### src/rtl/control_fsm_pkg.sv
// Shared encodings for the instruction-sequencing controller: states, opcodes,
// memory commands and the one-hot register/writeback selects.
package control_fsm_pkg;

   localparam int STATE_W = 5;

   typedef enum logic [STATE_W-1:0] {
      S_RST       = 5'd0,
      S_IF1       = 5'd1,
      S_IF2       = 5'd2,
      S_UPDATE_PC = 5'd3,
      S_DECODE    = 5'd4,
      S_GET_A     = 5'd5,
      S_GET_B     = 5'd6,
      S_ALU       = 5'd7,
      S_WRITE_REG = 5'd8,
      S_MOV_IMM   = 5'd9,
      S_ADDR_CALC = 5'd10,
      S_LOAD_ADDR = 5'd11,
      S_MEM_RD    = 5'd12,
      S_LDR_WB    = 5'd13,
      S_STR_GETD  = 5'd14,
      S_STR_PASS  = 5'd15,
      S_STR_WR    = 5'd16,
      S_HALT      = 5'd17
   } state_t;

   localparam logic [2:0] OPC_LDR  = 3'b011;
   localparam logic [2:0] OPC_STR  = 3'b100;
   localparam logic [2:0] OPC_ALU  = 3'b101;
   localparam logic [2:0] OPC_MOV  = 3'b110;
   localparam logic [2:0] OPC_HALT = 3'b111;

   localparam logic [1:0] OP_MOV_REG = 2'b00;
   localparam logic [1:0] OP_MOV_IMM = 2'b10;
   localparam logic [1:0] OP_ADD     = 2'b00;
   localparam logic [1:0] OP_CMP     = 2'b01;
   localparam logic [1:0] OP_AND     = 2'b10;
   localparam logic [1:0] OP_MVN     = 2'b11;
   localparam logic [1:0] OP_MEM     = 2'b00;

   localparam logic [1:0] MEM_NONE  = 2'b00;
   localparam logic [1:0] MEM_READ  = 2'b01;
   localparam logic [1:0] MEM_WRITE = 2'b10;

   localparam logic [2:0] NSEL_NONE = 3'b000;
   localparam logic [2:0] NSEL_RN   = 3'b100;
   localparam logic [2:0] NSEL_RD   = 3'b010;
   localparam logic [2:0] NSEL_RM   = 3'b001;

   localparam logic [3:0] VSEL_NONE   = 4'b0000;
   localparam logic [3:0] VSEL_MDATA  = 4'b1000;
   localparam logic [3:0] VSEL_SXIMM8 = 4'b0100;
   localparam logic [3:0] VSEL_PC     = 4'b0010;
   localparam logic [3:0] VSEL_C      = 4'b0001;

   function automatic logic is_cmp(input logic [2:0] opc, input logic [1:0] o);
      return (opc == OPC_ALU) && (o == OP_CMP);
   endfunction

endpackage

### src/rtl/control_fsm_if.sv
// Decoder-to-controller inputs and all datapath/fetch/memory control strobes.
interface control_fsm_if;

   logic [2:0] opcode;
   logic [1:0] op;
   logic [2:0] nsel;
   logic [3:0] vsel;
   logic       write;
   logic       loada;
   logic       loadb;
   logic       loadc;
   logic       loads;
   logic       asel;
   logic       bsel;
   logic       load_ir;
   logic       load_pc;
   logic       reset_pc;
   logic       addr_sel;
   logic       load_addr;
   logic [1:0] mem_cmd;
   logic       halted;

   modport master (
      input  opcode, op,
      output nsel, vsel, write, loada, loadb, loadc, loads, asel, bsel,
             load_ir, load_pc, reset_pc, addr_sel, load_addr, mem_cmd, halted
   );

   modport slave (
      output opcode, op,
      input  nsel, vsel, write, loada, loadb, loadc, loads, asel, bsel,
             load_ir, load_pc, reset_pc, addr_sel, load_addr, mem_cmd, halted
   );

endinterface

### src/rtl/control_fsm_state_reg.sv
// Generic k-bit state register with synchronous load and synchronous reset value.
module state_reg #(
   parameter int           K         = 5,
   parameter logic [K-1:0] RESET_VAL = '0
) (
   input  logic         clk,
   input  logic         reset,
   input  logic         load,
   input  logic [K-1:0] d,
   output logic [K-1:0] q
);

   always_ff @(posedge clk) begin
      if (reset)
         q <= RESET_VAL;
      else if (load)
         q <= d;
   end

endmodule

### src/rtl/control_fsm.sv
// Moore controller sequencing fetch, decode and execute of one instruction at a time;
// the state flop lives in state_reg, everything here is combinational.
module control_fsm
   import control_fsm_pkg::*;
(
   input  logic          clk,
   input  logic          reset,
   control_fsm_if.master bus
);

   logic [STATE_W-1:0] state_q;
   logic [STATE_W-1:0] state_d;
   state_t             state;
   state_t             next_state;

   assign state   = state_t'(state_q);
   assign state_d = next_state;

   state_reg #(
      .K         (STATE_W),
      .RESET_VAL (S_RST)
   ) u_state_reg (
      .clk   (clk),
      .reset (reset),
      .load  (1'b1),
      .d     (state_d),
      .q     (state_q)
   );

   // Every strobe defaults low so each state lists only what it asserts.
   always_comb begin
      next_state    = state;
      bus.nsel      = NSEL_NONE;
      bus.vsel      = VSEL_NONE;
      bus.write     = 1'b0;
      bus.loada     = 1'b0;
      bus.loadb     = 1'b0;
      bus.loadc     = 1'b0;
      bus.loads     = 1'b0;
      bus.asel      = 1'b0;
      bus.bsel      = 1'b0;
      bus.load_ir   = 1'b0;
      bus.load_pc   = 1'b0;
      bus.reset_pc  = 1'b0;
      bus.addr_sel  = 1'b0;
      bus.load_addr = 1'b0;
      bus.mem_cmd   = MEM_NONE;
      bus.halted    = 1'b0;

      case (state)
         S_RST: begin
            bus.reset_pc = 1'b1;
            bus.load_pc  = 1'b1;
            next_state   = S_IF1;
         end
         S_IF1: begin
            bus.addr_sel = 1'b1;
            bus.mem_cmd  = MEM_READ;
            next_state   = S_IF2;
         end
         S_IF2: begin
            bus.addr_sel = 1'b1;
            bus.mem_cmd  = MEM_READ;
            bus.load_ir  = 1'b1;
            next_state   = S_UPDATE_PC;
         end
         S_UPDATE_PC: begin
            bus.load_pc = 1'b1;
            next_state  = S_DECODE;
         end
         // Unrecognised encodings fall back to IF1 as a NOP.
         S_DECODE: begin
            next_state = S_IF1;
            case (bus.opcode)
               OPC_MOV: begin
                  if (bus.op == OP_MOV_IMM)
                     next_state = S_MOV_IMM;
                  else if (bus.op == OP_MOV_REG)
                     next_state = S_GET_B;
               end
               OPC_ALU:  next_state = (bus.op == OP_MVN) ? S_GET_B : S_GET_A;
               OPC_LDR:  if (bus.op == OP_MEM) next_state = S_GET_A;
               OPC_STR:  if (bus.op == OP_MEM) next_state = S_GET_A;
               OPC_HALT: next_state = S_HALT;
               default:  next_state = S_IF1;
            endcase
         end
         S_GET_A: begin
            bus.nsel   = NSEL_RN;
            bus.loada  = 1'b1;
            next_state = (bus.opcode == OPC_ALU) ? S_GET_B : S_ADDR_CALC;
         end
         S_GET_B: begin
            bus.nsel   = NSEL_RM;
            bus.loadb  = 1'b1;
            next_state = S_ALU;
         end
         // MOV reg passes B through by zeroing A; CMP only updates status.
         S_ALU: begin
            bus.asel = (bus.opcode == OPC_MOV);
            if (is_cmp(bus.opcode, bus.op)) begin
               bus.loads  = 1'b1;
               next_state = S_IF1;
            end else begin
               bus.loadc  = 1'b1;
               next_state = S_WRITE_REG;
            end
         end
         S_WRITE_REG: begin
            bus.nsel   = NSEL_RD;
            bus.vsel   = VSEL_C;
            bus.write  = 1'b1;
            next_state = S_IF1;
         end
         S_MOV_IMM: begin
            bus.nsel   = NSEL_RN;
            bus.vsel   = VSEL_SXIMM8;
            bus.write  = 1'b1;
            next_state = S_IF1;
         end
         S_ADDR_CALC: begin
            bus.bsel   = 1'b1;
            bus.loadc  = 1'b1;
            next_state = S_LOAD_ADDR;
         end
         S_LOAD_ADDR: begin
            bus.load_addr = 1'b1;
            next_state    = (bus.opcode == OPC_LDR) ? S_MEM_RD : S_STR_GETD;
         end
         S_MEM_RD: begin
            bus.mem_cmd = MEM_READ;
            next_state  = S_LDR_WB;
         end
         S_LDR_WB: begin
            bus.mem_cmd = MEM_READ;
            bus.nsel    = NSEL_RD;
            bus.vsel    = VSEL_MDATA;
            bus.write   = 1'b1;
            next_state  = S_IF1;
         end
         S_STR_GETD: begin
            bus.nsel   = NSEL_RD;
            bus.loadb  = 1'b1;
            next_state = S_STR_PASS;
         end
         S_STR_PASS: begin
            bus.asel   = 1'b1;
            bus.loadc  = 1'b1;
            next_state = S_STR_WR;
         end
         S_STR_WR: begin
            bus.mem_cmd = MEM_WRITE;
            next_state  = S_IF1;
         end
         S_HALT: begin
            bus.halted = 1'b1;
            next_state = S_HALT;
         end
         default: next_state = S_RST;
      endcase
   end

endmodule

### src/flat_wrapper.sv
// flat-port wrapper written by rule: the top's interface ports become plain ports
module control_fsm_flat import control_fsm_pkg::*;
  (clk, reset, bus_opcode, bus_op, bus_nsel, bus_vsel, bus_write, bus_loada, bus_loadb, bus_loadc, bus_loads, bus_asel, bus_bsel, bus_load_ir, bus_load_pc, bus_reset_pc, bus_addr_sel, bus_load_addr, bus_mem_cmd, bus_halted);
  control_fsm_if bus_i ();
  input  logic clk;
  input  logic reset;
  input wire logic [$bits(bus_i.opcode)-1:0] bus_opcode;
  input wire logic [$bits(bus_i.op)-1:0] bus_op;
  output wire logic [$bits(bus_i.nsel)-1:0] bus_nsel;
  output wire logic [$bits(bus_i.vsel)-1:0] bus_vsel;
  output wire logic [$bits(bus_i.write)-1:0] bus_write;
  output wire logic [$bits(bus_i.loada)-1:0] bus_loada;
  output wire logic [$bits(bus_i.loadb)-1:0] bus_loadb;
  output wire logic [$bits(bus_i.loadc)-1:0] bus_loadc;
  output wire logic [$bits(bus_i.loads)-1:0] bus_loads;
  output wire logic [$bits(bus_i.asel)-1:0] bus_asel;
  output wire logic [$bits(bus_i.bsel)-1:0] bus_bsel;
  output wire logic [$bits(bus_i.load_ir)-1:0] bus_load_ir;
  output wire logic [$bits(bus_i.load_pc)-1:0] bus_load_pc;
  output wire logic [$bits(bus_i.reset_pc)-1:0] bus_reset_pc;
  output wire logic [$bits(bus_i.addr_sel)-1:0] bus_addr_sel;
  output wire logic [$bits(bus_i.load_addr)-1:0] bus_load_addr;
  output wire logic [$bits(bus_i.mem_cmd)-1:0] bus_mem_cmd;
  output wire logic [$bits(bus_i.halted)-1:0] bus_halted;
  assign bus_i.opcode = bus_opcode;
  assign bus_i.op = bus_op;
  assign bus_nsel = bus_i.nsel;
  assign bus_vsel = bus_i.vsel;
  assign bus_write = bus_i.write;
  assign bus_loada = bus_i.loada;
  assign bus_loadb = bus_i.loadb;
  assign bus_loadc = bus_i.loadc;
  assign bus_loads = bus_i.loads;
  assign bus_asel = bus_i.asel;
  assign bus_bsel = bus_i.bsel;
  assign bus_load_ir = bus_i.load_ir;
  assign bus_load_pc = bus_i.load_pc;
  assign bus_reset_pc = bus_i.reset_pc;
  assign bus_addr_sel = bus_i.addr_sel;
  assign bus_load_addr = bus_i.load_addr;
  assign bus_mem_cmd = bus_i.mem_cmd;
  assign bus_halted = bus_i.halted;
  control_fsm u_core (.clk(clk), .reset(reset), .bus(bus_i));
endmodule
### config.mk
export PLATFORM = asap7
export DESIGN_NAME = control_fsm_flat
export DESIGN_NICKNAME = d
export VERILOG_FILES = /design/src/rtl/control_fsm_pkg.sv /design/src/rtl/control_fsm_if.sv /design/src/rtl/control_fsm_state_reg.sv /design/src/rtl/control_fsm.sv /design/src/flat_wrapper.sv
export SDC_FILE = /design/constraint.sdc
export NUM_CORES = 1
export LEC_CHECK = 0
export ABC_CLOCK_PERIOD_IN_PS = 440
export BUFFER_PORTS_ARGS = -buffer_cell BUFx4_ASAP7_75t_R
export CORE_UTILIZATION = 45
export CORNER = TC
export CTS_BUF_LIST = BUFx4_ASAP7_75t_R BUFx8_ASAP7_75t_R
export DETAILED_ROUTE_END_ITERATION = 8
export PLACE_DENSITY = 0.76
export SYNTH_ARGS = -nofsm -noshare
export SYNTH_HDL_FRONTEND = slang
export SYNTH_SLANG_ARGS = --single-unit
### constraint.sdc
# times in ps, capacitances in fF
create_clock -name clk -period 440 [get_ports clk]
set_input_delay 44 -clock clk [delete_from_list [all_inputs] [get_ports clk]]
set_output_delay 44 -clock clk [all_outputs]
set_load 5 [all_outputs]
### asap7_excerpts/config.mk
# Excerpt of asap7/config.mk
# A value set with ?= is a default, which the design's own settings replace.
export DONT_USE_CELLS          = *x1p*_ASAP7* *xp*_ASAP7*
export DONT_USE_CELLS          += SDF* ICG*
export IO_PLACER_H             ?= M4
export IO_PLACER_V             ?= M5
export MIN_ROUTING_LAYER       ?= M2
export MIN_CLK_ROUTING_LAYER   ?= M4
export MAX_ROUTING_LAYER       ?= M7
### asap7_excerpts/tech.lef
# Excerpt of asap7/lef/asap7_tech_1x_201209.lef
LAYER M1
  TYPE ROUTING ;
  DIRECTION VERTICAL ;
  PITCH 0.036 ;
  WIDTH 0.018 ;
END M1
LAYER M2
  TYPE ROUTING ;
  DIRECTION HORIZONTAL ;
  WIDTH 0.018 ;
  PITCH 0.045 0.036 ;
END M2
LAYER M3
  TYPE ROUTING ;
  DIRECTION VERTICAL ;
  PITCH 0.036 ;
  WIDTH 0.018 ;
END M3
LAYER M4
  TYPE ROUTING ;
  DIRECTION HORIZONTAL ;
  PITCH 0.048 ;
  WIDTH 0.024 ;
END M4
LAYER M5
  TYPE ROUTING ;
  DIRECTION VERTICAL ;
  PITCH 0.048 ;
  WIDTH 0.024 ;
END M5
LAYER M6
  TYPE ROUTING ;
  DIRECTION HORIZONTAL ;
  PITCH 0.064 ;
  WIDTH 0.032 ;
END M6
LAYER M7
  TYPE ROUTING ;
  DIRECTION VERTICAL ;
  PITCH 0.064 ;
  WIDTH 0.032 ;
  TYPE ROUTING ;
  DIRECTION VERTICAL ;
END M7
# Excerpt of asap7/lef/asap7sc7p5t_28_R_1x_220121a.lef
SITE asap7sc7p5t
  CLASS CORE ;
  SIZE 0.054 BY 0.270 ;
END asap7sc7p5t
### asap7_excerpts/setRC.tcl
# Excerpt of asap7/setRC.tcl
# kohm/um and fF/um, for estimates until the routed wires are extracted.
set_layer_rc -layer M2 -resistance 4.62311E-02 -capacitance 1.84542E-01
set_layer_rc -layer M3 -resistance 3.63251E-02 -capacitance 1.53955E-01
set_layer_rc -layer M4 -resistance 2.03083E-02 -capacitance 1.89434E-01
set_layer_rc -layer M5 -resistance 1.93005E-02 -capacitance 1.71593E-01
set_layer_rc -layer M6 -resistance 1.18619E-02 -capacitance 1.76146E-01
set_layer_rc -layer M7 -resistance 1.25311E-02 -capacitance 1.47030E-01
set_wire_rc -signal -resistance 3.23151E-02 -capacitance 1.73323E-01
set_wire_rc -clock -resistance 5.13971E-02 -capacitance 1.44549E-01
### asap7_excerpts/cells.lib
/* Excerpt of the cell library that the flow read, with its values unchanged. It holds, for a
   selection of cell families, the type with the most total area after synthesis of the first run.
   Some cells of the worst setup path after synthesis of the first run are included. Some of that
   path's arcs have their delay table, with only the index points near the path's slews and loads.
   Where several tables fit an arc's edges, the slowest sets its delay; tables that set no delay on
   this path are left out. Further tables are examples, with their first few index points only.
   Units and nominal conditions, the same in each file, are given once. Everything else is left out.
   */
/* asap7/lib/NLDM/asap7sc7p5t_INVBUF_RVT_TT_nldm_220122.lib.gz */
library (asap7sc7p5t_INVBUF_RVT_TT_nldm_211120) {
  delay_model : table_lookup;
  capacitive_load_unit (1,ff);
  leakage_power_unit : "1pW";
  time_unit : "1ps";
  voltage_unit : "1V";
  nom_temperature : 25;
  nom_voltage : 0.7;
  operating_conditions (PVT_0P7V_25C) {
    process : 1;
    temperature : 25;
    voltage : 0.7;
  }
  lu_table_template (delay_template_7x7_x1) {
    variable_1 : input_net_transition;
    variable_2 : total_output_net_capacitance;
  }
  cell (BUFx12f_ASAP7_75t_R) {
    area : 0.26244;
    pin (Y) {
      direction : output;
      function : "A";
      max_capacitance : 368.64;
      timing () {
        related_pin : "A";
        timing_sense : positive_unate;
        timing_type : combinational;
        cell_fall (delay_template_7x7_x1) {
          index_1 ("20, 40, 80");
          index_2 ("5.76, 11.52, 23.04");
          values ( \
            "21.6225, 23.9807, 27.9103", \
            "27.5888, 30.0249, 34.0631", \
            "35.7581, 38.3931, 42.6129" \
          );
        }
      }
    }
    pin (A) {
      direction : input;
      capacitance : 2.34288;
      rise_capacitance : 2.34288;
      fall_capacitance : 2.34141;
    }
  }
  cell (INVx2_ASAP7_75t_R) {
    area : 0.05832;
    pin (Y) {
      direction : output;
      function : "!A";
      max_capacitance : 92.16;
      timing () {
        related_pin : "A";
        timing_sense : negative_unate;
        timing_type : combinational;
        cell_rise (delay_template_7x7_x1) {
          index_1 ("10, 20");
          index_2 ("1.44, 2.88, 5.76, 11.52");
          values ( \
            "8.27935, 11.1874, 16.9408, 28.3718", \
            "11.0707, 14.8192, 20.7805, 32.1129" \
          );
        }
      }
    }
    pin (A) {
      direction : input;
      capacitance : 1.19281;
      rise_capacitance : 1.19281;
      fall_capacitance : 1.19161;
    }
  }
  cell (INVx8_ASAP7_75t_R) {
    area : 0.1458;
    pin (Y) {
      direction : output;
      function : "!A";
      max_capacitance : 368.64;
      timing () {
        related_pin : "A";
        timing_sense : negative_unate;
        timing_type : combinational;
        cell_rise (delay_template_7x7_x1) {
          index_1 ("5, 10, 20, 40");
          index_2 ("5.76, 11.52");
          values ( \
            "6.83401, 9.82916", \
            "8.65449, 11.6337", \
            "11.387, 15.2391", \
            "15.2626, 20.4394" \
          );
        }
      }
    }
    pin (A) {
      direction : input;
      capacitance : 4.61057;
      rise_capacitance : 4.61057;
      fall_capacitance : 4.60787;
    }
  }
}
/* asap7/lib/NLDM/asap7sc7p5t_OA_RVT_TT_nldm_211120.lib.gz */
library (asap7sc7p5t_OA_RVT_TT_nldm_211120) {
  lu_table_template (delay_template_7x7_x1) {
    variable_1 : input_net_transition;
    variable_2 : total_output_net_capacitance;
  }
  cell (OA211x2_ASAP7_75t_R) {
    area : 0.11664;
    pin (Y) {
      direction : output;
      function : "(A1 * B * C) + (A2 * B * C)";
      max_capacitance : 92.16;
      timing () {
        related_pin : "C";
        timing_sense : positive_unate;
        timing_type : combinational;
        when : "(A1 * A2 * B)";
        cell_fall (delay_template_7x7_x1) {
          index_1 ("10, 20");
          index_2 ("1.44, 2.88");
          values ( \
            "38.6479, 42.7264", \
            "42.104, 46.1781" \
          );
        }
      }
    }
    pin (A1) {
      direction : input;
      capacitance : 0.488092;
      rise_capacitance : 0.483123;
      fall_capacitance : 0.488092;
    }
    pin (A2) {
      direction : input;
      capacitance : 0.516908;
      rise_capacitance : 0.516651;
      fall_capacitance : 0.516908;
    }
    pin (B) {
      direction : input;
      capacitance : 0.393812;
      rise_capacitance : 0.393812;
      fall_capacitance : 0.387549;
    }
    pin (C) {
      direction : input;
      capacitance : 0.404454;
      rise_capacitance : 0.404454;
      fall_capacitance : 0.395856;
    }
  }
  cell (OA21x2_ASAP7_75t_R) {
    area : 0.10206;
    leakage_power () {
      value : 177.822;
    }
    pin (Y) {
      direction : output;
      function : "(A1 * B) + (A2 * B)";
      max_capacitance : 92.16;
    }
    pin (A1) {
      direction : input;
      capacitance : 0.554684;
      rise_capacitance : 0.547145;
      fall_capacitance : 0.554684;
    }
    pin (A2) {
      direction : input;
      capacitance : 0.584891;
      rise_capacitance : 0.583924;
      fall_capacitance : 0.584891;
    }
    pin (B) {
      direction : input;
      capacitance : 0.572654;
      rise_capacitance : 0.572654;
      fall_capacitance : 0.565111;
    }
  }
}
/* asap7/lib/NLDM/asap7sc7p5t_SEQ_RVT_TT_nldm_220123.lib */
library (asap7sc7p5t_SEQ_RVT_TT_nldm_220123) {
  lu_table_template (delay_template_7x7) {
    variable_1 : input_net_transition;
    variable_2 : total_output_net_capacitance;
  }
  power_lut_template (passive_power_template_7x1) {
    variable_1 : input_transition_time;
  }
  cell (DFFHQNx1_ASAP7_75t_R) {
    area : 0.2916;
    leakage_power () {
      value : 229.737;
    }
    pin (QN) {
      direction : output;
      function : "IQN";
      max_capacitance : 46.08;
      timing () {
        related_pin : "CLK";
        timing_sense : non_unate;
        timing_type : rising_edge;
        cell_fall (delay_template_7x7) {
          index_1 ("5, 10, 20");
          index_2 ("0.72, 1.44, 2.88, 5.76");
          values ( \
            "45.3965, 50.6291, 58.9449, 71.3712", \
            "47.1353, 52.3665, 60.6831, 73.1098", \
            "50.4067, 55.6394, 63.9543, 76.3841" \
          );
        }
      }
    }
    pin (CLK) {
      direction : input;
      capacitance : 0.474736;
      rise_capacitance : 0.474467;
      fall_capacitance : 0.474736;
      internal_power () {
        when : "(!D * !QN)";
        fall_power (passive_power_template_7x1) {
          index_1 ("5, 10, 20");
          values ( \
            "0.573837, 0.570405, 0.564506" \
          );
        }
      }
    }
    pin (D) {
      direction : input;
      capacitance : 0.558822;
      rise_capacitance : 0.558822;
      fall_capacitance : 0.555706;
    }
    ff (IQN,IQNN) {
      clocked_on : "CLK";
      next_state : "!D";
    }
  }
}
/* asap7/lib/NLDM/asap7sc7p5t_SIMPLE_RVT_TT_nldm_211120.lib.gz */
library (asap7sc7p5t_SIMPLE_RVT_TT_nldm_211120) {
  lu_table_template (delay_template_7x7_x1) {
    variable_1 : input_net_transition;
    variable_2 : total_output_net_capacitance;
  }
  power_lut_template (power_template_7x7_x1) {
    variable_1 : input_transition_time;
    variable_2 : total_output_net_capacitance;
  }
  cell (AND3x1_ASAP7_75t_R) {
    area : 0.08748;
    leakage_power () {
      value : 100.76;
    }
    pin (Y) {
      direction : output;
      function : "(A * B * C)";
      max_capacitance : 46.08;
      internal_power () {
        related_pin : "C";
        rise_power (power_template_7x7_x1) {
          index_1 ("5, 10");
          index_2 ("0.72, 1.44");
          values ( \
            "0.0961498, 0.100344", \
            "0.092988, 0.09699" \
          );
        }
      }
    }
    pin (A) {
      direction : input;
      capacitance : 0.589755;
      rise_capacitance : 0.589102;
      fall_capacitance : 0.589755;
    }
    pin (B) {
      direction : input;
      capacitance : 0.553015;
      rise_capacitance : 0.553015;
      fall_capacitance : 0.541101;
    }
    pin (C) {
      direction : input;
      capacitance : 0.55229;
      rise_capacitance : 0.55229;
      fall_capacitance : 0.539277;
    }
  }
  cell (NAND2x2_ASAP7_75t_R) {
    area : 0.1458;
    pin (Y) {
      direction : output;
      function : "(!A) + (!B)";
      max_capacitance : 92.16;
      timing () {
        related_pin : "B";
        timing_sense : negative_unate;
        timing_type : combinational;
        cell_fall (delay_template_7x7_x1) {
          index_1 ("5, 10, 20");
          index_2 ("1.44, 2.88");
          values ( \
            "6.6907, 8.81824", \
            "8.28015, 10.4692", \
            "10.3667, 13.2746" \
          );
        }
      }
    }
    pin (A) {
      direction : input;
      capacitance : 1.92205;
      rise_capacitance : 1.92205;
      fall_capacitance : 1.84754;
    }
    pin (B) {
      direction : input;
      capacitance : 2.03952;
      rise_capacitance : 2.03814;
      fall_capacitance : 2.03952;
    }
  }
  cell (OR4x1_ASAP7_75t_R) {
    area : 0.10206;
    pin (Y) {
      direction : output;
      function : "(A) + (B) + (C) + (D)";
      max_capacitance : 46.08;
      timing () {
        related_pin : "D";
        timing_sense : positive_unate;
        timing_type : combinational;
        cell_fall (delay_template_7x7_x1) {
          index_1 ("5, 10, 20, 40");
          index_2 ("0.72, 1.44, 2.88");
          values ( \
            "36.674, 40.7448, 47.3437", \
            "37.6846, 41.7428, 48.3407", \
            "39.549, 43.6281, 50.2253", \
            "42.9612, 47.0284, 53.5922" \
          );
        }
      }
    }
    pin (A) {
      direction : input;
      capacitance : 0.596175;
      rise_capacitance : 0.596175;
      fall_capacitance : 0.592498;
    }
    pin (B) {
      direction : input;
      capacitance : 0.551855;
      rise_capacitance : 0.541074;
      fall_capacitance : 0.551855;
    }
    pin (C) {
      direction : input;
      capacitance : 0.547777;
      rise_capacitance : 0.537029;
      fall_capacitance : 0.547777;
    }
    pin (D) {
      direction : input;
      capacitance : 0.567232;
      rise_capacitance : 0.554792;
      fall_capacitance : 0.567232;
    }
  }
}
Word level (Yosys, flattened, before mapping)
Index checks and enable logic that the tools add are counted.
{"block": "classes", "n_eq_ne": 25, "muxes": 27, "n_reduce_logical": 13}
{"op": "case mux 5 bit (14 select lines)", "count": 1}
{"op": "== test 5 x 4 -> 1 bit (second input constant)", "count": 8}
{"op": "== test 5 x 3 -> 1 bit (second input constant)", "count": 4}
{"op": "case mux 5 bit (4 select lines)", "count": 1}
{"op": "two-way mux 1 bit", "count": 13}
{"op": "== test 3 bit (second input constant)", "count": 4}
{"op": "case mux 4 bit (3 select lines)", "count": 1}
{"op": "OR reduction 2 bit", "count": 6}
{"op": "== test 5 x 2 -> 1 bit (second input constant)", "count": 2}
{"op": "== test 5 bit (second input constant)", "count": 2}
{"op": "case mux 3 bit (3 select lines)", "count": 1}
{"op": "two-way mux 4 bit", "count": 2}
{"op": "two-way mux 3 bit", "count": 2}
{"op": "OR reduction 3 bit", "count": 2}
{"op": "== test 5 x 1 -> 1 bit (second input constant)", "count": 1}
{"op": "zero test 5 bit", "count": 1}
{"op": "two-way mux 5 bit", "count": 1}
{"op": "OR reduction 5 bit", "count": 1}
{"op": "== test 2 bit (second input constant)", "count": 2}
{"op": "two-way mux 2 bit", "count": 2}
{"op": "case mux 1 bit (2 select lines)", "count": 2}
{"op": "case mux 2 bit (2 select lines)", "count": 1}
{"op": "OR reduction 4 bit", "count": 1}
{"op": "== test 3 x 2 -> 1 bit (second input constant)", "count": 1}
{"op": "3 further kinds", "count": 3}
{"block": "word_totals", "reg_bits": 5, "elab_cells": 66, "output_inout_bits": 22, "input_bits": 7}

Logic depth before layout (Yosys ltp)
Gate-level depths: netlist of the first run.
{"block": "logic_depth", "ltp_word": 5, "mapped_depth": 6, "ltp_nobuf": 5}

Modules after synthesis
Synthesis of the first run repeated with hierarchy kept, for this count alone.
{"block": "hier_totals", "cells_unflattened": 123, "area_unflattened_um2": 11.883}
{"module": "control_fsm", "instances": 1, "area_each_um2": 8.529, "seq_area_each_um2": 0.000, "cells_each": 96}
{"module": "state_reg", "instances": 1, "area_each_um2": 3.353, "seq_area_each_um2": 1.458, "cells_each": 27}

Worst setup path after synthesis of the first run
No wires, ideal clock.
{"block": "synth_path", "kind": "register -> output", "from": "reg u_core.u_state_reg.q[3]", "to": "out bus_loadc", "t_arrival_ps": 197.2, "n_path_buf": 1, "path_stages_with_launch": 7, "required_time_ps": 396.0, "slack_ps": 198.8, "cell_sequence": "DFFHQNx1 > BUFx12f > INVx8 > NAND2x2 > OR4x1 > OA211x2 > INVx2"}
{"block": "synth_via", "elab_chain_len": 3, "elab_cells_between_ends": 5, "classes_between": "3 x eq/ne; 1 x mux; 1 x reduce/logical"}
{"element": "start: declaration", "line_no": "control_fsm_state_reg.sv:10", "source": "output logic [K-1:0] q"}
{"element": "start signal: assignment", "line_no": "control_fsm_state_reg.sv:15", "source": "q <= RESET_VAL;"}
{"element": "start signal: assignment", "line_no": "control_fsm_state_reg.sv:17", "source": "q <= d;"}
{"element": "== test 5 x 4 -> 1 bit", "line_no": "control_fsm.sv:50", "source": "case (state)"}
{"element": "OR reduction 2 bit (no line)"}
{"element": "case mux 1 bit (2 select lines) *", "line_no": "control_fsm.sv:50"}
{"element": "end: declaration", "line_no": "flat_wrapper.sv:14", "source": "output wire logic [$bits(bus_i.loadc)-1:0] bus_loadc;"}
Every way passes the cells marked *; elsewhere a longest branch is shown, timed or not.

Worst setup path in the final report of the first run
Ends and elaborated chain as after synthesis.

Cells and area after synthesis of the first run, for the excerpt's cell types
{"cell_type": "AND3x1", "count": 20, "total_area_um2": 1.750}
{"cell_type": "DFFHQNx1", "count": 5, "total_area_um2": 1.458}
{"cell_type": "OA21x2", "count": 7, "total_area_um2": 0.714}
{"cell_type": "OA211x2", "count": 5, "total_area_um2": 0.583}
{"cell_type": "OR4x1", "count": 4, "total_area_um2": 0.408}
{"cell_type": "BUFx12f", "count": 1, "total_area_um2": 0.262}
{"cell_type": "INVx8", "count": 1, "total_area_um2": 0.146}
{"cell_type": "NAND2x2", "count": 1, "total_area_um2": 0.146}
{"cell_type": "INVx2", "count": 2, "total_area_um2": 0.117}
{"cell_type": "other types (25)", "count": 65, "total_area_um2": 6.007}
{"cell_type": "all cells", "count": 111, "total_area_um2": 11.591}

Cell delays on the worst setup path before layout of the first run
No wires, ideal clock.
{"block": "synth_launch", "kind": "register -> output", "launch_clock_arrival_ps": 0.0}
{"cell_type": "DFFHQNx1", "pins": "CLK -> QN", "edge_in_out": "rise -> fall", "in_slew_ps": 0.0, "load_fF": 2.34, "arc_delay_ps": 54.1}
{"cell_type": "BUFx12f", "pins": "A -> Y", "edge_in_out": "fall -> fall", "in_slew_ps": 31.2, "load_fF": 9.85, "arc_delay_ps": 26.7}
{"cell_type": "INVx8", "pins": "A -> Y", "edge_in_out": "fall -> rise", "in_slew_ps": 11.8, "load_fF": 4.79, "arc_delay_ps": 8.6}
{"cell_type": "NAND2x2", "pins": "B -> Y", "edge_in_out": "rise -> fall", "in_slew_ps": 9.1, "load_fF": 1.13, "arc_delay_ps": 7.5}
{"cell_type": "OR4x1", "pins": "D -> Y", "edge_in_out": "fall -> fall", "in_slew_ps": 12.3, "load_fF": 1.41, "arc_delay_ps": 42.0}
{"cell_type": "OA211x2", "pins": "C -> Y", "edge_in_out": "fall -> fall", "in_slew_ps": 19.1, "load_fF": 1.19, "arc_delay_ps": 41.1}
{"cell_type": "INVx2", "pins": "A -> Y", "edge_in_out": "fall -> rise", "in_slew_ps": 14.7, "load_fF": 5.00, "arc_delay_ps": 17.2}
{"block": "synth_path_end", "t_arrival_ps": 197.2, "required_time_ps": 396.0, "slack_ps": 198.8}

==> results.md, run 1 <==
Timing:
- The transition time at the pin with the least slew margin is 163 ps.
- Setup repair after global routing left no endpoint under its margin.
- The worst clock skew on the final layout is 1.01 ps.
- The final count of pins violating max slew was 0.
- After routing, the total negative slack on setup checks comes to 0 ps.
- The tightest slew margin relative to the limit is 0.489.
- The hold violation total from the final report is 0.
- The total of endpoints with negative setup slack in the final report is 0.
- Of the available clock period, the critical path in the final layout requires 0.821.
- For the finished layout, the period the worst path requires is 361 ps.
- The maximum operating frequency is 2770 MHz.

Die:
- The floorplan die height is 7.08 um.
- The total area inside the core boundary comes to 24.4 um^2.
- The initial cell density of the core is 0.475.
- The number of top-level pins is 29.
- The die is 7.08 um wide.
- The row count is 18.
- The die covers 50.1 um^2.

Yosys:
- Yosys instantiated no cell more often than AND3x1_ASAP7_75t_R.
- Of the post-synthesis cell area, the dominant cell type holds 0.151.
- The library cell with the largest summed area after synthesis is AND3x1_ASAP7_75t_R.
- The number of different library cells used by synthesis comes to 34.
- The post-synthesis net count is 118.
- The average cell area after synthesis is 0.104 um^2.
- The sequential-to-total area share from yosys stat is 0.126.
- The post-synthesis instance total is 111.
- For this run, the number of Yosys warnings is 1.
- The commonest cells after synthesis are AND3x1_ASAP7_75t_R, INVx1_ASAP7_75t_R, AND2x2_ASAP7_75t_R.
- Ranked by total cell area, the synthesized netlist is headed by AND3x1_ASAP7_75t_R, DFFHQNx1_ASAP7_75t_R, AND2x2_ASAP7_75t_R.
- After synthesis the netlist holds a flip-flop and latch count of 5.
- For this run, the leading register cell type out of synthesis is DFFHQNx1_ASAP7_75t_R.
- Of all flip-flops after synthesis, the portion carrying an async set or reset was 0.
- The synthesized netlist occupies a cell area of 11.6 um^2.

Hold path:
- The startpoint identified for the worst hold timing path is reset.
- The destination of the worst hold path is u_core.u_state_reg.q[2].
- Counting instances, the worst hold path has a depth of 3.
- The type of the most critical hold path is in -> reg.

Drt:
- After detailed routing, the M4 layer carries 25 um of wire.
- Once detail routing completed, the nets flagged for antenna violations numbered 0.
- Using the TritonRoute via totals, the vias-per-cell ratio works out to 6.41.
- For this block, the initial DRC count from the detailed router was 46.
- After detailed routing, the number of remaining DRC violations is 0.
- The routed wirelength normalized by instance count is 1.53 um.
- For this block, wires on M2 add up to 88 um.
- Wires add up to 259 um.
- The number of detailed-routing iterations run before antenna repair is 3.
- The final route contains 1083 vias.
- Detailed routing placed a total of 133 um of wire on M3.

Setup path:
- In this run the critical register-to-register path is launched from u_core.u_state_reg.q[2].
- On the critical path the largest part of the delay comes from flip-flops.
- The destination of the worst register-to-register timing path is u_core.u_state_reg.q[0].
- The critical path goes through INVx8 > NAND2x2 > OR4x1 > OA211x2 > INVx2 > BUFx4.
- Among all stages on the critical path, the largest delay is contributed by DFFHQNx1_ASAP7_75t_R.
- STA classifies the critical path endpoint as a primary output.
- The largest fanout on the critical path is 18.
- For flop-to-flop paths, the worst setup slack is 171 ps.
- On the worst path, the slowest cell contributes a delay of 111 ps.
- STA classifies the critical path startpoint as a flip-flop.
- The data required time of the worst path is 396 ps.
- The arrival time of data at the critical path endpoint is 317 ps.
- The critical path is of the reg -> out type.
- The cell count of the worst reg-to-reg path is 5.
- The critical path buffer and inverter count is 3.

Placed design:
- In this run the tool buffered the top-level ports with 27 buffer cells.
- The detailed placement HPWL is 208 um.
- The number of placed instances with taps included is 165.
- The congestion estimate from routability-driven global placement came to 0.491.

Clocking:
- The number of cells upsized or downsized after cts is 0.
- The TritonCTS buffer count is 3.
- The H-tree depth is 1.
- The maximum clock path buffer count is 2.
- In this run the post-CTS setup repair buffer count came out at 0.
- Hold repair after CTS inserted 0 buffers.
- The cell sitting at the root of the clock tree is a BUFx4_ASAP7_75t_R.
- The TritonCTS sink count is 5.
- Clock latency on the worst-skew pair, taken at its later pin, is 45 ps.
- TritonCTS built the clock tree.
- The register clock-pin slew on the reported worst setup and hold paths is 12 ps.

Global routing:
- The total overflow left after global routing is 0.
- The first-pass GRT wire length is 438 um.
- Entering global routing, the biggest net connects 19 pins.
- In the global route stage, overall resource usage came out at 0.0661.
- The number of global-route vias before repair is 1001.

Final layout:
- The filler cell count is 155.
- For this run, the number of standard cells in the final layout without fillers is 169.
- The register with the most flip-flops in the layout has 5 of them.
- From synthesis to final layout, the design area changed by 27.3%.
- The largest registers in the layout are u_core.u_state_reg.q (5).
- Of the cells placed in the final design, the portion with a size suffix greater than 1 is 0.496.
- The number of antenna diodes in the final layout is 0.
- More flip-flops sit in one register than any other, and that register is u_core.u_state_reg.q.
- The layout net count is 141.

Outcome:
- The run finished with clean final reports.

Power:
- The reported leakage power is 16.5 nW.
- The highest ir drop seen on vdd is 3.08 mV.
- For this design the ratio of total power to cell area is 6660 nW/um^2.

Flow run:
- The max-capacitance violation count is 0.
==> worst reg2reg max path: stages, from the launching register on <==
cell and delay (ps):
DFFHQNx1_ASAP7_75t_R 99, INVx4_ASAP7_75t_R 36, AND2x4_ASAP7_75t_R 30, AND4x2_ASAP7_75t_R 43, AO222x2_ASAP7_75t_R 31, OA21x2_ASAP7_75t_R 21
==> area by class of cell <==
class,instances,area [um^2],area share
Multi-Input combinational cell,81,8.21,0.556
Timing Repair Buffer,27,2.76,0.187
Sequential cell,5,1.46,0.0988
Tap cell,36,1.05,0.0711
Inverter,15,0.831,0.0563
Clock buffer,4,0.408,0.0277
Tie cell,1,0.0437,0.00296
==> layout by cell type, fill, tap and decap left out <==
cell | synthesis | layout
NAND2x2_ASAP7_75t_R | 1 | 1
BUFx4_ASAP7_75t_R | 0 | 31
DFFHQNx1_ASAP7_75t_R | 5 | 5
OR4x1_ASAP7_75t_R | 4 | 4
AND2x2_ASAP7_75t_R | 9 | 9
OA211x2_ASAP7_75t_R | 5 | 5
TIELOx1_ASAP7_75t_R | 1 | 1
AND4x2_ASAP7_75t_R | 1 | 1
AO32x1_ASAP7_75t_R | 1 | 1
OR3x1_ASAP7_75t_R | 1 | 1
XOR2x2_ASAP7_75t_R | 2 | 2
AND4x1_ASAP7_75t_R | 6 | 6
AO21x1_ASAP7_75t_R | 5 | 5
INVx1_ASAP7_75t_R | 11 | 11
AO221x1_ASAP7_75t_R | 1 | 1
INVx2_ASAP7_75t_R | 2 | 2
OR5x1_ASAP7_75t_R | 1 | 1
OAI21x1_ASAP7_75t_R | 1 | 1
NAND2x1_ASAP7_75t_R | 5 | 5
AO222x2_ASAP7_75t_R | 1 | 1
INVx8_ASAP7_75t_R | 1 | 1
AOI21x1_ASAP7_75t_R | 2 | 2
AND3x2_ASAP7_75t_R | 2 | 2
OR2x2_ASAP7_75t_R | 1 | 1
INVx4_ASAP7_75t_R | 1 | 1
OA21x2_ASAP7_75t_R | 7 | 7
AOI22x1_ASAP7_75t_R | 1 | 1
AND2x4_ASAP7_75t_R | 2 | 2
NOR2x1_ASAP7_75t_R | 2 | 2
AND3x1_ASAP7_75t_R | 20 | 20
==> how the worst max path moves through the flow <==
stage | slack (ps) | endpoint | cells after the start | startpoint
floorplan | 199 | bus_loadc | 6 | u_core.u_state_reg.q[3]
global placement | 133 | bus_loadc | 6 | u_core.u_state_reg.q[3]
detailed placement | 129 | bus_loadc | 6 | u_core.u_state_reg.q[3]
CTS | 80 | bus_loadc | 6 | u_core.u_state_reg.q[3]
global route | 71 | bus_loadc | 6 | u_core.u_state_reg.q[3]
finish | 79 | bus_loadc | 6 | u_core.u_state_reg.q[3]
==> power by group <==
| part | leakage, nW | switching (W) | internal, W |
|---|---|---|---|
| registers | 1.11 | 0.00000640 | 0.0000161 |
| logic | 14.9 | 0.0000259 | 0.0000281 |
| clock network | 0.477 | 0.00000578 | 0.0000161 |
==> cell families after synthesis <==
kind of cell / share of synthesized area
AND/OR/NAND/NOR: 0.450
AO/OA/AOI/OAI: 0.230
buffers and inverters: 0.162
XOR/XNOR: 0.0277
flip-flops: 0.126
other: 0.00377
==> through the flow <==
step	total power, W	utilization	setup WS, ps	area, um^2	hold WS (ps)
after floorplan	0.0000662	-	199	11.6	68.2
after global placement	0.0000767	0.588	133	14.3	97.2
after detailed placement	0.0000767	0.588	129	14.3	97.5
after CTS	0.0000986	0.605	80.3	14.8	49.0
after global routing	0.000102	0.605	71.0	14.8	49.7
final	0.0000983	0.605	78.6	14.8	49.2
==> per-layer routing <==
metal  vias to the layer above  global-route usage  part of all wire
M1                         435                   -                 -
M2                         560               0.143              0.34
M3                          68               0.136              0.51
M4                          20              0.0250             0.097
M5                           0              0.0171             0.046
M6                           0                   0                 0
M7                           -                   0                 0
Power figures use the tool's default switching activity.
==> run 2, diff against run 1 <==
--- a/config.mk
+++ b/config.mk
@@ -5,7 +5,7 @@
 export SDC_FILE = /design/constraint.sdc
 export NUM_CORES = 1
 export LEC_CHECK = 0
-export ABC_CLOCK_PERIOD_IN_PS = 440
+export ABC_CLOCK_PERIOD_IN_PS = 375
 export BUFFER_PORTS_ARGS = -buffer_cell BUFx4_ASAP7_75t_R
 export CORE_UTILIZATION = 45
 export CORNER = TC
==> constraint.sdc (replaced) <==
# times in ps, capacitances in fF
create_clock -name clk -period 375 [get_ports clk]
set_input_delay 37.5 -clock clk [delete_from_list [all_inputs] [get_ports clk]]
set_output_delay 37.5 -clock clk [all_outputs]
set_load 5 [all_outputs]
==> results.md, run 2 (same netlist as run 1, synthesis figures left out) <==
Clocking:
- Counting the buffers created by CTS gives 3.
- The clock net in this run drives a total of 5 sinks.
- For the worst-skew pair, the clock arrives at the later sink with an insertion delay of 45 ps.
- The setup fix buffers added after clock tree synthesis is 0.
- The register clock-pin slew on the reported worst setup and hold paths is 12 ps.
- The clock tree from TritonCTS is built.
- Buffers inserted to repair hold after CTS numbered 0.
- The number of gates resized after CTS was 0.
- CTS placed an instance of BUFx4_ASAP7_75t_R at the clock tree root.
- The H-tree depth is 1.
- The clock passes through at most 2 buffers.

Die:
- The placeable core region is 24.4 um^2.
- For this design the top-level I/O count stands at 29.
- The floorplan die height is 7.08 um.
- The floorplan step defined a die boundary enclosing 50.1 um^2.
- The chip width is 7.08 um.
- The row count is 18.
- The initial utilization of the core area, before any placement, comes to 0.475.

Timing:
- Setup violations remaining at the end of the flow were counted as 0.
- Headroom to the max-slew limit came out at 0.571.
- The routed design could run at a clock period as short as 338 ps.
- The final count of pins violating max slew is 0.
- The worst clock skew on the final layout is 1.68 ps.
- Setup repair after global routing left no endpoint under its margin.
- Adding up every negative setup slack in the final design gives 0 ps.
- The hold violation total from the final report was 0.
- The share of the clock period used by the worst path is 0.901.
- In the post-route analysis, the smallest setup slack over all paths is 37.1 ps.
- For this run, the top clock speed supported by timing is 2960 MHz.
- At the pin with the least slew margin, the transition time is 137 ps.

Setup path:
- The worst setup path is launched from a flip-flop.
- STA puts the critical path data required time at 338 ps.
- The largest fanout on the critical path is 12.
- The worst setup path is of the reg -> out kind.
- The cell family with the largest share of critical-path delay is flip-flops.
- STA classifies the critical path endpoint as a primary output.
- The arrival time of data at the critical path endpoint is 300 ps.
- The critical path goes through INVx1 > OR4x1 > OA211x2 > INVx2 > BUFx4.
- The worst register-to-register path has a setup slack of 106 ps.
- Among all stages on the critical path, the largest delay is contributed by DFFHQNx1_ASAP7_75t_R.
- On the worst path, the slowest cell contributes a delay of 89 ps.
- The critical path buffer and inverter count is 3.

Final layout:
- In the final design database the tool counted 143 nets.
- The register containing the most flip-flops in the final layout is u_core.u_state_reg.q.
- The register with the most flip-flops in the layout has 5 of them.
- The multi-input combinational cells in the finished layout cover a total of 8.21 um^2.
- The fraction of layout cells with a size suffix above 1 is 0.504.
- The layout overhead on the synthesized area is 28.4%.
- The largest registers in the layout are u_core.u_state_reg.q (5).
- The filler cell count is 132.
- The most common cell after layout, fill and taps aside is BUFx4_ASAP7_75t_R.
- The register area is 1.46 um^2.
- The library cells used most frequently in the layout, excluding fill and tap cells, are BUFx4_ASAP7_75t_R, AND3x1_ASAP7_75t_R, INVx1_ASAP7_75t_R.
- With fillers left out, the area of the finished cells amounts to 14.9 um^2.
- The repair_antennas step left the layout with diodes totalling 0.

Power:
- The highest ir drop seen on vdd is 3.64 mV.
- Of the total power, the share spent switching nets is 0.405.
- The internal power of the cells totals 0.0000669 W.
- The clock group share of total power is 0.198.
- Of the total power, registers draw 0.225.
- The reported leakage power is 16.8 nW.
- The total power divided by cell area is 7550 nW/um^2.
- The analysis attributes to net switching a power of 0.0000455 W.
- The fraction of power consumed by combinational cells is 0.577.

Drt:
- Wires add up to 256 um.
- The detailed-route vias per instance is 6.27.
- The final antenna-violating net count is 0.
- In the routed design, unresolved DRC markers number 0.
- The DRC violation total after the first TritonRoute iteration is 47.
- The first detailed-routing pass ran for 3 iterations.
- The count of vias placed by the detailed router is 1072.
- The routed wirelength normalized by instance count is 1.50 um.

Placed design:
- The detailed placement HPWL is 202 um.
- The weighted congestion reported at the end of routability-driven placement is 0.469.
- The number of buffer cells added on primary ports is 27.
- Summing all placed instances gives a cell area of 14.5 um^2.
- OpenSTA, run right after detailed placement, puts the worst setup slack at 88.7 ps.

Global routing:
- The total overflow left after global routing is 0.
- The number of global-route vias before repair is 1018.
- Entering global routing, the biggest net connects 19 pins.
- The first global-routing pass estimated 430 um of wire.
- For this run, the total global-route usage over all layers was measured as 0.0644.

Outcome:
- The flow ran to the end, and the final reports show no timing, DRC or antenna violations.

Flow run:
- The max-capacitance violation count is 0.

Hold path:
- The type of the most critical hold path is in -> reg.
## run 2: worst reg2reg max path, stage by stage, from the launching register on
cell and delay [ps]:
DFFHQNx1_ASAP7_75t_R 107, INVx1_ASAP7_75t_R 49, OR5x1_ASAP7_75t_R 50, OA211x2_ASAP7_75t_R 38, AOI21x1_ASAP7_75t_R 13
## run 2: final timing paths
check,from,to,cells after the start
setup reg to reg,u_core.u_state_reg.q[1],u_core.u_state_reg.q[3],4
hold / removal,reset,u_core.u_state_reg.q[2],3
hold reg to reg,u_core.u_state_reg.q[2],u_core.u_state_reg.q[2],3
setup / recovery,u_core.u_state_reg.q[0],bus_loadc,5
## run 2: metrics by stage
step	power, W	instances	util	hold slack, ps
after floorplan	0.0000777	111	-	61.7
after global placement	0.0000902	167	0.595	90.1
after detailed placement	0.0000903	167	0.595	91.6
after CTS	0.000112	171	0.610	42.5
after global routing	0.000115	171	0.610	42.2
final	0.000112	171	0.610	42.6
## run 2: area by class of cell
type,count,area share
sequential,5,0.0979
clock inverter,1,0.00392
inverter,15,0.0558
timing repair buffer,29,0.197
multi-input combinational,81,0.551
tap,36,0.0705
clock buffer,3,0.0206
tie,1,0.00294
## run 2: power groups by stage
| stage | logic, W | clock network (W) | registers, W |
|---|---|---|---|
| final | 0.0000648 | 0.0000222 | 0.0000253 |
| after global routing | 0.0000670 | 0.0000230 | 0.0000254 |
| after CTS | 0.0000650 | 0.0000223 | 0.0000251 |
| after detailed placement | 0.0000648 | 0 | 0.0000255 |
| after global placement | 0.0000648 | 0 | 0.0000255 |
| after floorplan | 0.0000570 | 0 | 0.0000207 |
## run 2: metal layers
| layer | track usage | wire length (um) | up-vias |
|---|---|---|---|
| M3 | 0.129 | 125 | 63 |
| M4 | 0.0142 | 23 | 20 |
| M7 | 0 | 0 | - |
| M5 | 0.0265 | 12 | 0 |
| M6 | 0 | 0 | 0 |
| M2 | 0.143 | 94 | 550 |
| M1 | - | - | 439 |
==> run 3, diff against run 2 <==
--- a/config.mk
+++ b/config.mk
@@ -7,6 +7,7 @@
 export LEC_CHECK = 0
 export ABC_CLOCK_PERIOD_IN_PS = 375
 export BUFFER_PORTS_ARGS = -buffer_cell BUFx4_ASAP7_75t_R
+export CORE_ASPECT_RATIO = 1.25
 export CORE_UTILIZATION = 45
 export CORNER = TC
 export CTS_BUF_LIST = BUFx4_ASAP7_75t_R BUFx8_ASAP7_75t_R
==> results.md, run 3 (same netlist as run 1, synthesis figures left out) <==
Outcome:
- The flow ran to the end, and the final reports show no timing, DRC or antenna violations.

Global routing:
- The first-pass GRT wire length is 436 um.
- The global routing usage summed across all routing layers is 0.0661.
- The largest net degree at the start of global routing is 19.
- The remaining global-route overflow is 0.
- The number of global-route vias before repair was 1040.

Flow run:
- Max-cap violations in this run came to 0.

Setup path:
- The destination of the worst register-to-register timing path is u_core.u_state_reg.q[3].
- The worst setup path is launched from a flip-flop.
- The largest fanout on the critical path is 8.
- The setup check on the worst reg-to-reg path leaves a slack of 114 ps.
- The data required time of the worst path is 338 ps.
- The setup path with the least slack is of type reg -> out.
- Data on the critical path arrives at its endpoint at 288 ps.
- The worst setup path is captured at a primary output.
- The worst register-to-register path begins at u_core.u_state_reg.q[1].
- For the worst flop-to-flop path, the logic depth is 4.

Final layout:
- At the end of the flow the core is filled with cells to 0.625.
- The library cell used most frequently in the layout, excluding fill and tap cells, is BUFx4_ASAP7_75t_R.
- The register containing the most flip-flops in the final layout is u_core.u_state_reg.q.
- In the layout the commonest cells are BUFx4_ASAP7_75t_R, AND3x1_ASAP7_75t_R, INVx1_ASAP7_75t_R.
- The number of antenna repair diodes is 0.
- In the final layout, the share of cells above drive strength 1 is 0.507.
- The layout net count is 144.
- After the flow finishes, the layout carries non-filler instances totaling 176.
- The largest registers in the layout are u_core.u_state_reg.q (5).
- The register with the most flip-flops in the layout has 5 of them.
- Compared with the post-synthesis result, the final layout area differs by 30.6%.

Drt:
- The detailed-route wire length is 266 um.
- After detailed routing, the average wire length per cell comes to 1.51 um.
- The first detailed-routing pass took 3 iterations.
- The DRC violation count after routing is 0.
- The detailed-route vias per instance is 6.19.
- The final antenna-violating net count is 0.
- The DRC violation total after the first TritonRoute iteration is 42.
- Summing over every cut layer, the via total after detailed routing is 1090.

Die:
- The die covers 50.2 um^2.
- Measured along the x axis, the die boundary spans 6.54 um.
- The floorplan die height is 7.67 um.
- The floorplan has 20 rows.
- The region available for standard cell placement spans 24.2 um^2.
- For this design the top-level I/O count stands at 29.
- The initial utilization of the core area, before any placement, comes to 0.479.

Timing:
- Setup repair after global routing left no endpoint under its margin.
- Summed over all failing endpoints, the final setup total negative slack is 0 ps.
- The hold violation total from the final report is 0.
- Setup violations remaining at the end of the flow were counted as 0.
- The worst clock skew on the final layout is 1.15 ps.
- The time the final worst path needs with I/O delays and setup is 326 ps.
- For the pin with the worst max-slew slack, the measured transition is 131 ps.
- The final count of pins violating max slew is 0.
- The share of the clock period used by the worst path is 0.868.
- In this run the tightest slew margin relative to its limit is 0.590.
- The maximum operating frequency is 3070 MHz.

Hold path:
- The min-delay analysis places its worst path in the category in -> reg.
- The source of the worst hold timing path is reset.
- The worst hold path terminates at u_core.u_state_reg.q[2].
- The cell depth of the worst min-delay path is 3.

Clocking:
- The number of cells upsized or downsized after cts is 0.
- The master cell of the clock root buffer is BUFx4_ASAP7_75t_R.
- TritonCTS built the clock tree.
- After clock tree synthesis, the clock-pin slew on the worst setup and hold paths is 12 ps.
- The number of hold-repair buffers added at the cts stage is 0.
- The maximum clock path buffer count is 2.
- The H-tree depth is 1.
- The number of setup buffers added after CTS is 0.
- At the later pin of the worst-skew pair, clock insertion delay measures 45 ps.
- The number of clock buffers added by TritonCTS is 3.
- The TritonCTS sink count is 5.

Placed design:
- The number of buffer cells added on primary ports is 27.
- Once detailed placement completed, the half-perimeter wirelength came to 207 um.
- Once placement completed, the tool counted placed cells totaling 172.
- At the end of routability-driven placement, the weighted congestion stood at 0.504.

Power:
- For this design the static power due to leakage is 17.0 nW.
- In this run the power density over the cells is 7700 nW/um^2.
- The highest ir drop seen on vdd is 3.22 mV.
- After layout, the design draws a total of 0.000117 W.
run 3: critical path: stages, from the launching register on:
cell and delay, ps:
DFFHQNx1_ASAP7_75t_R 87, INVx8_ASAP7_75t_R 20, NAND2x2_ASAP7_75t_R 10, OR4x1_ASAP7_75t_R 45
OA211x2_ASAP7_75t_R 43, INVx2_ASAP7_75t_R 8, BUFx4_ASAP7_75t_R 27
run 3: final cells by class:
class / count / area [um^2]
multi-input cells: 81 / 8.21
repair buffers: 30 / 3.02
tie cells: 1 / 0.0437
fillers: 159 / 9.07
well taps: 40 / 1.17
clock buffers: 4 / 0.408
flip-flops and latches: 5 / 1.46
inverters: 15 / 0.831
run 3: layer usage:
metal,wire (um),GRT usage
M6,0,0
M5,14,0.0197
M2,89,0.123
M4,19,0.0204
M7,0,0
M3,142,0.153
run 3: worst max-delay path by stage:
| stage | start | to | slack [ps] | cells past startpoint |
|---|---|---|---|---|
| 6_report | u_core.u_state_reg.q[3] | bus_loadc | 49 | 6 |
| 5_1_grt | u_core.u_state_reg.q[3] | bus_loadc | 41 | 6 |
| 4_1_cts | u_core.u_state_reg.q[3] | bus_loadc | 49 | 6 |
| 3_5_place_dp | u_core.u_state_reg.q[3] | bus_loadc | 99 | 6 |
| 3_3_place_gp | u_core.u_state_reg.q[3] | bus_loadc | 104 | 6 |
| 2_1_floorplan | u_core.u_state_reg.q[3] | bus_loadc | 140 | 6 |
run 3: per-stage QoR:
| step | worst slack [ps] | hold WS, ps | instance area (um^2) |
|---|---|---|---|
| 2_1_floorplan | 140 | 61.7 | 11.6 |
| 3_3_place_gp | 104 | 90.2 | 14.7 |
| 3_5_place_dp | 99.3 | 90.7 | 14.7 |
| 4_1_cts | 49.1 | 42.8 | 15.1 |
| 5_1_grt | 41.0 | 43.1 | 15.1 |
| 6_report | 49.4 | 43.0 | 15.1 |
run 3: power by group:
| group | switching [W] | total [W] | internal, W |
|---|---|---|---|
| Clock | 0.00000671 | 0.0000256 | 0.0000189 |
| Sequential | 0.00000401 | 0.0000228 | 0.0000188 |
| Combinational | 0.0000341 | 0.0000682 | 0.0000340 |
